## src/rtl/prog_inst_memory.sv

```systemverilog
// Reloadable instruction memory: one registered fetch per enabled cycle, with a fault flag
// for misaligned or out-of-range PCs, and a streaming load port that rewrites the contents.
module prog_inst_memory #(
  parameter int                DATA_W   = 32,
  parameter int                DEPTH    = 128,
  parameter int                ADDR_W   = 32,
  parameter logic [DATA_W-1:0] NOP_WORD = 32'h00000000
) (
  input  logic              clk,
  input  logic              rst,
  input  logic [ADDR_W-1:0] pc,
  input  logic              fetch_en,
  output logic [DATA_W-1:0] inst,
  output logic              inst_valid,
  output logic              fault,
  input  logic              load_start,
  input  logic              load_valid,
  input  logic [DATA_W-1:0] load_data,
  input  logic              load_last,
  output logic              load_ready,
  output logic              load_done,
  output logic              busy
);

  localparam int IDX_W = (DEPTH > 1) ? $clog2(DEPTH) : 1;
  localparam logic [IDX_W-1:0]  LAST_IDX  = IDX_W'(DEPTH - 1);
  localparam logic [ADDR_W-3:0] DEPTH_LIM = (ADDR_W - 2)'(DEPTH);

  typedef enum logic {
    ST_RUN  = 1'b0,
    ST_LOAD = 1'b1
  } state_t;

  state_t state, state_d;

  logic [DATA_W-1:0] mem [DEPTH] = '{default: NOP_WORD};

  logic [IDX_W-1:0]  ptr, ptr_d;
  logic [DATA_W-1:0] inst_d;
  logic              inst_valid_d;
  logic              fault_d;
  logic              load_done_d;
  logic              wr_en;
  logic              fetch_legal;

  assign fetch_legal = (pc[1:0] == 2'b00) && (pc[ADDR_W-1:2] < DEPTH_LIM);

  assign load_ready = (state == ST_LOAD);
  assign busy       = (state == ST_LOAD);

  always_comb begin
    state_d      = state;
    ptr_d        = ptr;
    inst_d       = inst;
    fault_d      = fault;
    inst_valid_d = 1'b0;
    load_done_d  = 1'b0;
    wr_en        = 1'b0;

    case (state)
      ST_RUN: begin
        if (fetch_en) begin
          inst_valid_d = 1'b1;
          if (fetch_legal) begin
            inst_d  = mem[pc[IDX_W+1:2]];
            fault_d = 1'b0;
          end else begin
            inst_d  = NOP_WORD;
            fault_d = 1'b1;
          end
        end
        // A fetch in the same cycle as load_start is still serviced above.
        if (load_start) begin
          state_d = ST_LOAD;
          ptr_d   = '0;
        end
      end

      ST_LOAD: begin
        inst_d  = NOP_WORD;
        fault_d = 1'b0;
        if (load_valid) begin
          wr_en = 1'b1;
          // Stop at the last word slot so the pointer never wraps past DEPTH-1.
          if (load_last || (ptr == LAST_IDX)) begin
            state_d     = ST_RUN;
            load_done_d = 1'b1;
          end else begin
            ptr_d = ptr + 1'b1;
          end
        end
      end

      default: begin
        state_d = ST_RUN;
      end
    endcase
  end

  always_ff @(posedge clk) begin
    if (rst) begin
      state      <= ST_RUN;
      ptr        <= '0;
      inst       <= NOP_WORD;
      inst_valid <= 1'b0;
      fault      <= 1'b0;
      load_done  <= 1'b0;
    end else begin
      state      <= state_d;
      ptr        <= ptr_d;
      inst       <= inst_d;
      inst_valid <= inst_valid_d;
      fault      <= fault_d;
      load_done  <= load_done_d;
    end
  end

  // Contents survive reset; reset only blocks a write landing on the same edge.
  always_ff @(posedge clk) begin
    if (!rst && wr_en) begin
      mem[ptr] <= load_data;
    end
  end

endmodule

```

## config.mk

```make
export PLATFORM = ihp-sg13g2
export DESIGN_NAME = prog_inst_memory
export DESIGN_NICKNAME = d
export VERILOG_FILES = /design/src/rtl/prog_inst_memory.sv
export SDC_FILE = /design/constraint.sdc
export NUM_CORES = 2
export LEC_CHECK = 0
export BUFFER_PORTS_ARGS = -buffer_cell sg13g2_buf_2
export CORE_MARGIN = 20
export CORE_UTILIZATION = 58
export DETAILED_ROUTE_END_ITERATION = 8
export HOLD_SLACK_MARGIN = 0.06
export PLACE_DENSITY = 0.77
export SLEW_MARGIN = 25
export SYNTH_ARGS = -nofsm -noshare
export SYNTH_HDL_FRONTEND = slang
export SYNTH_SLANG_ARGS = --single-unit
```

## constraint.sdc

```tcl
create_clock -name clk -period 1.9 [get_ports clk]
set_clock_uncertainty 0.15 [all_clocks]
set_input_delay 0.38 -clock clk [delete_from_list [all_inputs] [get_ports clk]]
set_output_delay 0.38 -clock clk [all_outputs]
set_load 0.05 [all_outputs]
```

## ihp-sg13g2_excerpts/config.mk

```make
# Excerpt of ihp-sg13g2/config.mk
# A value set with ?= is a default, which the design's own settings replace.
export DONT_USE_CELLS += \
sg13g2_lgcp_1 \
sg13g2_sighold \
sg13g2_slgcp_1 \
sg13g2_dfrbp_2
export IO_PLACER_V ?= Metal2
export IO_PLACER_H ?= Metal3
export CORE_MARGIN ?= 17.5
export PLACE_DENSITY ?= 0.65
export MIN_ROUTING_LAYER    ?= Metal2
export MAX_ROUTING_LAYER    ?= Metal5
```

## ihp-sg13g2_excerpts/tech.lef

```lef
# Excerpt of ihp-sg13g2/lef/sg13g2_tech.lef
LAYER Metal2
  TYPE ROUTING ;
  DIRECTION VERTICAL ;
  PITCH 0.48 ;
  WIDTH 0.20 ;
END Metal2
LAYER Metal3
  TYPE ROUTING ;
  DIRECTION HORIZONTAL ;
  PITCH 0.42 ;
  WIDTH 0.20 ;
END Metal3
LAYER Metal4
  TYPE ROUTING ;
  DIRECTION VERTICAL ;
  PITCH 0.48 ;
  WIDTH 0.20 ;
END Metal4
LAYER Metal5
  TYPE ROUTING ;
  DIRECTION HORIZONTAL ;
  PITCH 0.42 ;
  WIDTH 0.20 ;
END Metal5
# Excerpt of ihp-sg13g2/lef/sg13g2_stdcell.lef
SITE CoreSite
  CLASS CORE ;
  SIZE 0.48 BY 3.78 ;
END CoreSite
```

## ihp-sg13g2_excerpts/setRC.tcl

```tcl
# Excerpt of ihp-sg13g2/setRC.tcl
# kohm/um and pF/um, for estimates until the routed wires are extracted.
set_layer_rc -layer Metal2 -resistance 2.53519E-03 -capacitance 1.69121E-04
set_layer_rc -layer Metal3 -resistance 1.54329E-03 -capacitance 1.82832E-04
set_layer_rc -layer Metal4 -resistance 6.31424E-04 -capacitance 1.66454E-04
set_layer_rc -layer Metal5 -resistance 6.84051E-04 -capacitance 8.57431E-05
set_wire_rc -signal -resistance 2.07259E-03 -capacitance 1.73072E-04
set_wire_rc -clock -resistance 2.48603E-03 -capacitance 1.44812E-04
```

## ihp-sg13g2_excerpts/cells.lib

```liberty
/* Excerpt of the cell library that the flow read, with its values unchanged. Cells: for some kinds
   of gate, the type with the most total area after synthesis. It also covers part of the worst
   setup path after layout. Delay tables are given for some arcs of that path. Where several tables
   fit an arc's edges, the slowest sets its delay; tables that set no delay on this path are left
   out. The other tables are samples, cut to their first index points. Everything else is left out.
   */
/* ihp-sg13g2/lib/sg13g2_stdcell_typ_1p20V_25C.lib */
library (sg13g2_stdcell_typ_1p20V_25C) {
  delay_model : table_lookup;
  capacitive_load_unit (1,pf);
  leakage_power_unit : "1pW";
  time_unit : "1ns";
  voltage_unit : "1V";
  nom_temperature : 25;
  nom_voltage : 1.2;
  operating_conditions (sg13g2_stdcell_typ_1p20V_25C) {
    process : 1;
    temperature : 25;
    voltage : 1.2;
  }
  power_lut_template (POWER_7x7ds1) {
    variable_1 : input_transition_time;
    variable_2 : total_output_net_capacitance;
  }
  lu_table_template (TIMING_DELAY_7x7ds1) {
    variable_1 : input_net_transition;
    variable_2 : total_output_net_capacitance;
  }
  power_lut_template (passive_POWER_7x1ds1) {
    variable_1 : input_transition_time;
  }
  cell (sg13g2_buf_2) {
    area : 9.072;
    pin (X) {
      direction : "output";
      function : "A";
      timing () {
        related_pin : "A";
        timing_sense : positive_unate;
        timing_type : combinational;
        cell_rise (TIMING_DELAY_7x7ds1) {
          index_1 ("0.0186, 0.0966, 0.174, 0.3294, 0.6408, 1.263, 2.5074");
          index_2 ("0.001, 0.0468, 0.078, 0.1296, 0.216, 0.36, 0.6");
          values ( \
            "0.0560683, 0.126202, 0.169967, 0.241918, 0.362315, 0.562233, 0.895548", \
            "0.0935084, 0.164723, 0.20844, 0.280341, 0.400506, 0.601202, 0.934418", \
            "0.117733, 0.190429, 0.234213, 0.306203, 0.42641, 0.626761, 0.960431", \
            "0.152792, 0.229717, 0.272788, 0.344359, 0.46425, 0.664215, 0.997503", \
            "0.200937, 0.287749, 0.330368, 0.401223, 0.520785, 0.719891, 1.05289", \
            "0.26609, 0.368462, 0.411913, 0.48229, 0.601108, 0.800279, 1.13212", \
            "0.354724, 0.48041, 0.528316, 0.600564, 0.719995, 0.917843, 1.24889" \
          );
        }
      }
    }
    pin (A) {
      direction : "input";
      capacitance : 0.00261926;
    }
  }
  cell (sg13g2_buf_8) {
    area : 23.5872;
    cell_leakage_power : 692.69;
    pin (X) {
      direction : "output";
      function : "A";
    }
    pin (A) {
      direction : "input";
      capacitance : 0.00856578;
    }
  }
  cell (sg13g2_dfrbpq_1) {
    area : 48.9888;
    cell_leakage_power : 510.516;
    pin (Q) {
      direction : "output";
      function : "IQ";
    }
    pin (CLK) {
      direction : "input";
      capacitance : 0.00276968;
      internal_power () {
        rise_power (passive_POWER_7x1ds1) {
          index_1 ("0.0186, 0.0966");
          values ( \
            "0.0110468, 0.0106605" \
          );
        }
      }
    }
    pin (D) {
      direction : "input";
      capacitance : 0.00141962;
    }
    pin (RESET_B) {
      direction : "input";
      capacitance : 0.00508666;
    }
    ff (IQ,IQN) {
      clear : "RESET_B'";
      clocked_on : "CLK";
      next_state : "D";
    }
  }
  cell (sg13g2_mux2_1) {
    area : 18.144;
    cell_leakage_power : 246.339;
    pin (X) {
      direction : "output";
      function : "(!S*A0)+(S*A1)";
      internal_power () {
        related_pin : "S";
        rise_power (POWER_7x7ds1) {
          index_1 ("0.0186, 0.0966, 0.174");
          index_2 ("0.001, 0.0234, 0.039");
          values ( \
            "0.00907677, 0.00945737, 0.00948487", \
            "0.00898543, 0.00934673, 0.00940513", \
            "0.00895423, 0.00924473, 0.00930633" \
          );
        }
      }
    }
    pin (A0) {
      direction : "input";
      capacitance : 0.00278055;
    }
    pin (A1) {
      direction : "input";
      capacitance : 0.00288461;
    }
    pin (S) {
      direction : "input";
      capacitance : 0.00505031;
    }
  }
  cell (sg13g2_nand2_1) {
    area : 7.2576;
    cell_leakage_power : 81.2456;
    pin (Y) {
      direction : "output";
      function : "!(A*B)";
    }
    pin (A) {
      direction : "input";
      capacitance : 0.00288593;
    }
    pin (B) {
      direction : "input";
      capacitance : 0.00297812;
    }
  }
  cell (sg13g2_o21ai_1) {
    area : 9.072;
    cell_leakage_power : 126.64;
    pin (Y) {
      direction : "output";
      function : "!((A1+A2)*B1)";
      timing () {
        related_pin : "B1";
        timing_sense : negative_unate;
        timing_type : combinational;
        when : "(!A1 * A2)";
        cell_fall (TIMING_DELAY_7x7ds1) {
          index_1 ("0.0186, 0.0966, 0.174, 0.3294, 0.6408, 1.263, 2.5074");
          index_2 ("0.001, 0.0234, 0.039, 0.0648, 0.108, 0.18, 0.3");
          values ( \
            "0.0305325, 0.125421, 0.189685, 0.295857, 0.473533, 0.769475, 1.2627", \
            "0.0513187, 0.164905, 0.230136, 0.336448, 0.514298, 0.81075, 1.30396", \
            "0.0623565, 0.198658, 0.268314, 0.376429, 0.554242, 0.850408, 1.34397", \
            "0.0764785, 0.250706, 0.332275, 0.450627, 0.633447, 0.929889, 1.42266", \
            "0.0946925, 0.325776, 0.429484, 0.57201, 0.778373, 1.08925, 1.58432", \
            "0.116567, 0.429012, 0.565673, 0.750947, 1.00547, 1.36629, 1.89842", \
            "0.139551, 0.558188, 0.747135, 0.995308, 1.33004, 1.78661, 2.42144" \
          );
        }
      }
    }
    pin (A1) {
      direction : "input";
      capacitance : 0.00337155;
    }
    pin (A2) {
      direction : "input";
      capacitance : 0.0033406;
    }
    pin (B1) {
      direction : "input";
      capacitance : 0.00320963;
    }
  }
}
```

### Use of the excerpt's cells after synthesis

Instances and area
* dfrbpq_1: number 4139, total area 202764.6 sq um
* mux2_1: number 4298, total area 77982.9 sq um
* buf_8: number 483, total area 11392.6 sq um
* o21ai_1: number 146, total area 1324.5 sq um
* nand2_1: number 174, total area 1262.8 sq um
* buf_2: number 63, total area 571.5 sq um
* other types (35): number 2827, total area 63840.3 sq um
* total: number 12130, total area 359139.3 sq um

### Cell delays on the worst setup path of the routed design

With extracted wires. A load is pins plus wire; the timer also models wire resistance, so a delay can differ from the table's value at that load.

* path type: input to register
* input arrival: 0.3800 ns

Arcs
* buf_2: arc A -> X, edges rise -> rise, input wire delay 0.0001 ns, input slew 0.0002 ns, output load 0.0540 pF, arc delay 0.1255 ns, arrival at the output 0.5056 ns
* buf_4: arc A -> X, edges rise -> rise, input wire delay 0.0022 ns, input slew 0.1166 ns, output load 0.1188 pF, arc delay 0.2088 ns, arrival at the output 0.7165 ns
* buf_4: arc A -> X, edges rise -> rise, input wire delay 0.0076 ns, input slew 0.1315 ns, output load 0.0556 pF, arc delay 0.1710 ns, arrival at the output 0.8951 ns
* mux4_1: arc S0 -> X, edges rise -> fall, input wire delay 0.0007 ns, input slew 0.0728 ns, output load 0.0081 pF, arc delay 0.2479 ns, arrival at the output 1.1437 ns
* mux2_1: arc A1 -> X, edges fall -> fall, input wire delay 0.0001 ns, input slew 0.0523 ns, output load 0.0130 pF, arc delay 0.1509 ns, arrival at the output 1.2947 ns
* nand2_1: arc B -> Y, edges fall -> rise, input wire delay 0.0003 ns, input slew 0.0635 ns, output load 0.0086 pF, arc delay 0.0663 ns, arrival at the output 1.3612 ns
* o21ai_1: arc B1 -> Y, edges rise -> fall, input wire delay 0.0001 ns, input slew 0.0733 ns, output load 0.0048 pF, arc delay 0.0635 ns, arrival at the output 1.4248 ns
* o21ai_1: arc A2 -> Y, edges fall -> rise, input wire delay 0.0000 ns, input slew 0.0518 ns, output load 0.0461 pF, arc delay 0.3868 ns, arrival at the output 1.8117 ns
* buf_8: arc A -> X, edges rise -> rise, input wire delay 0.0026 ns, input slew 0.4722 ns, output load 0.0081 pF, arc delay 0.1795 ns, arrival at the output 1.9938 ns
* a22oi_1: arc A2 -> Y, edges rise -> fall, input wire delay 0.0001 ns, input slew 0.0387 ns, output load 0.0677 pF, arc delay 0.3321 ns, arrival at the output 2.3261 ns
* buf_8: arc A -> X, edges fall -> fall, input wire delay 0.0051 ns, input slew 0.4111 ns, output load 0.0117 pF, arc delay 0.1779 ns, arrival at the output 2.5090 ns
* a21o_1: arc A2 -> X, edges fall -> fall, input wire delay 0.0003 ns, input slew 0.0376 ns, output load 0.0033 pF, arc delay 0.1149 ns, arrival at the output 2.6242 ns

* data arrival time: 2.6242 ns
* required time: 2.1855 ns
* setup slack: -0.4387 ns

==> impl_metrics.yaml <==
status:
  run_status: "complete, but fails checks"
  violations: "fanout limit, setup timing"
cts:
  cts_tree: "done"
  clock-root-buffer: "buf_16"
  h-tree-depth: 7
  clock_edge_transition_at_the_registers_on_the_reported_setup_and_hold_paths_ps: 20
  cts_inserted_buffers: 715
  clk_latency_ps: 560
  clock_sink_count: 4139
  clock_tree.buffer_depth: 5
global_routing:
  grt-busiest-layer: "Metal2"
  grt_pass1_vias: 125657
  metal2_track_demand_over_resource: 0.357
  globalRoute.totalOverflow: 0
  groute.layer.metal3.usage: 0.258
  grt_pass1_wl_um: 1160000
  track_usage: 0.154
  grt.metal4_usage: 0.00763
  pin_count_of_the_biggest_net_entering_global_routing: 17
  antenna_found_initial: 29
synth:
  average_size_of_a_mapped_cell_um2: 29.6
  post-synth-top-area-fraction: 0.565
  post-synth-top-count-cell: "mux2_1"
  synth-seq-cells: 4139
  top_ff_cell_synth: "dfrbpq_1"
  yosys.area.top_type: "dfrbpq_1"
  ys_types: 41
  part_of_the_yosys_area_used_for_sequential_elements: 0.565
  synth_commonest_cells: "mux2_1 (4,298), dfrbpq_1 (4,139), mux4_1 (1,109), buf_1 (498), buf_8 (483)"
  post_synth_instance_area_um2: 359000
  synth_warnings: 1
  synthTopCellsByArea: "dfrbpq_1 (56%), mux2_1 (22%), mux4_1 (12%)"
  synthesis.instances: 12130
layout:
  final_nets: 18754
  final_layout_size_suffix_gt1_frac: 0.152
  syn2layout_area_growth_pct: 23.5
  layout.cell_area.non_filler_um2: 443000
  finish.cell_count_without_fillers: 18703
sta:
  number_of_pins_exceeding_their_max_slew_limit_in_the_final_report: 0
  setup_viol_count_final: 430
  achievable-frequency_ghz: 0.428
  setup_slack_ps: -439
  grt_setup_unrepaired: "true"
  max_fanout_violation_count: 5
  timing.setup.tns_ps: -14450
  final.hold.worst_slack_ps: 163
  fin_crit_ps: 2340
  worstMarginPinSlew_ps: 611
  hold_viol_final: 0
  timing.slew.headroom: 0.756
  final_min_period_over_clock_period: 1.23
place:
  placement.setup.worst_slack_ps: -1180
  gpl.final_weighted_congestion: 0.527
  dp.cells: 17867
  dp_hpwl_um: 640000
  post_dp_cell_area_um2: 408000
  buffer_ports.inserted: 106
power_and_ir_drop:
  static-leakage-power_nw: 14700
  power_switching_share: 0.154
  cellPowerDensity_nw_per_um2: 474
  max-vdd-ir-drop_v: 0.0111
  power.net_switching_mw: 32.5
  power.share.sequential: 0.563
  power.share.clock: 0.394
  p_int_mw: 178
  power.combinational.fraction: 0.042
worst_setup_path:
  worstPathBufferInverterCount: 5
  startpoint_type: "input port"
  endpoint_kind: "flip-flop"
  critical_path_arrival_ps: 2620
  critical-path-slowest-cell: "o21ai_1"
  critical_path.max_stage_delay_ps: 390
  timing.critical_path.cells: "buf_2 > buf_4 > buf_4 > mux4_1 > mux2_1 > nand2_1 > o21ai_1 > o21ai_1 > buf_8 > a22oi_1 > buf_8 > a21o_1"
  crit_type: "in2reg"
  crit_family: "compound AO/OA/AOI/OAI gates"
  worst_ep_required_time_ps: 2190
  reg2reg_setup_slack_ps: -220
  worstPathMaxFanout: 8
routing:
  wl_per_cell_um: 44.9
  via_count: 120165
  drc_errors: 0
  dr.pass1.iters: 5
  initialDrtViolationCount: 8128
  drt-total-wl_um: 839000
  detail-route-antenna-nets: 0
  route.detailed.vias_per_inst: 6.42
floorplanning:
  vertical_die_dimension_um: 827
  initial_utilization: 0.583
  design.core.area_um2: 616000
  tapcells: 0
  io_pins: 107
  die_area_um2: 684000
  rows: 207
  floorplan.die.width_um: 827
run:
  timing.max_cap.violations: 0
hold_path:
  hold_class: "reg2reg"
-- what timing repair did --
item | in CTS | in global routing
setup buffers | 17 | 48
pin swaps | 35 | 50
gates resized for setup | 97 | 121
hold buffers | 39 | 0
endpoints found under the setup margin | 43 | 354
cloned | 0 | 0
endpoints found under the hold margin | 426 | 0
-- layer usage --
layer,vias to the layer above,wire length [um]
Metal1,58365,-
Metal2,58158,416000
Metal3,3511,383000
Metal4,131,37400
Metal5,-,3680
-- worst paths after layout --
path,from,cells past startpoint,end
max,pc[3],12,inst[25]
min,mem[2][6],1,mem[2][6]
max reg2reg,mem[31][25],9,inst[25]
min reg2reg,mem[2][6],1,mem[2][6]
-- power groups by stage --
stage          registers [mW]  logic, mW  clock network, mW
2_1_floorplan             119       5.69                  0
3_3_place_gp              119       8.37                  0
3_5_place_dp              119       8.40                  0
4_1_cts                   118       8.54               82.5
5_1_grt                   118       9.36               85.7
6_report                  118       8.91               83.0
-- per-stage QoR --
| stage | util | total power [mW] |
|---|---|---|
| 3_3_place_gp | 0.663 | 128 |
| 4_1_cts | 0.718 | 210 |
| 2_1_floorplan | - | 125 |
| 5_1_grt | 0.720 | 214 |
| 6_report | 0.720 | 210 |
| 3_5_place_dp | 0.663 | 128 |
-- cells in the final DEF, fill, tap and decap left out, drive strengths merged --
cell and n:
mux2 4298, xor2 2, nor2b 36, nand4 28
and4 1, or3 5, xnor2 2, a21o 7
nand2b 120, inv 18, a21oi 86, mux4 1109
nand3 71, or2 15, a22oi 79, and2 37
tiehi 4139, dlygate4sd3 39, nor2 122, dfrbpq 4139
nand3b 2, buf 3825, or4 4, a221oi 64
antennanp 13, and3 4, o21ai 146, nand2 251
nor4 18, nor3 23
-- worst register-to-register path, stage delays in order, from the launching register on --
cell      delay [ps]
dfrbpq_1         170
mux4_1           200
mux2_1           150
nand2_1           70
o21ai_1           60
o21ai_1          390
buf_8            180
a22oi_1          330
buf_8            180
a21o_1           120
-- sequential cells by signal, indices dropped and copies added (netlist names) --
register,cells
inst,32
ptr,7
load_done,1
mem,4096
busy,1
fault,1
inst_valid,1
-- kinds of logic (layout without fill, tap and decap cells) --
logic type	after synthesis	count (layout)	synth area share
mux	5407	5407	0.335
flops	4139	4139	0.565
buf+inv	1460	3882	0.0708
simple gates	737	737	0.0185
compound gates	382	382	0.0111
xor+xnor	4	4	0.000162
other cells	1	4152	0.0000202
-- cell type report --
type                    count  area [um2]
inverters                  16        98.0
multi-input cells        6530      131000
repair buffers           3143       46500
tie cells                4139       30000
clock buffers             721       32700
fillers                 22959      172000
diodes                     13        70.8
clock inverters             2        16.3
flip-flops and latches   4139      203000
Note: power is estimated with default switching activity, not from simulation.
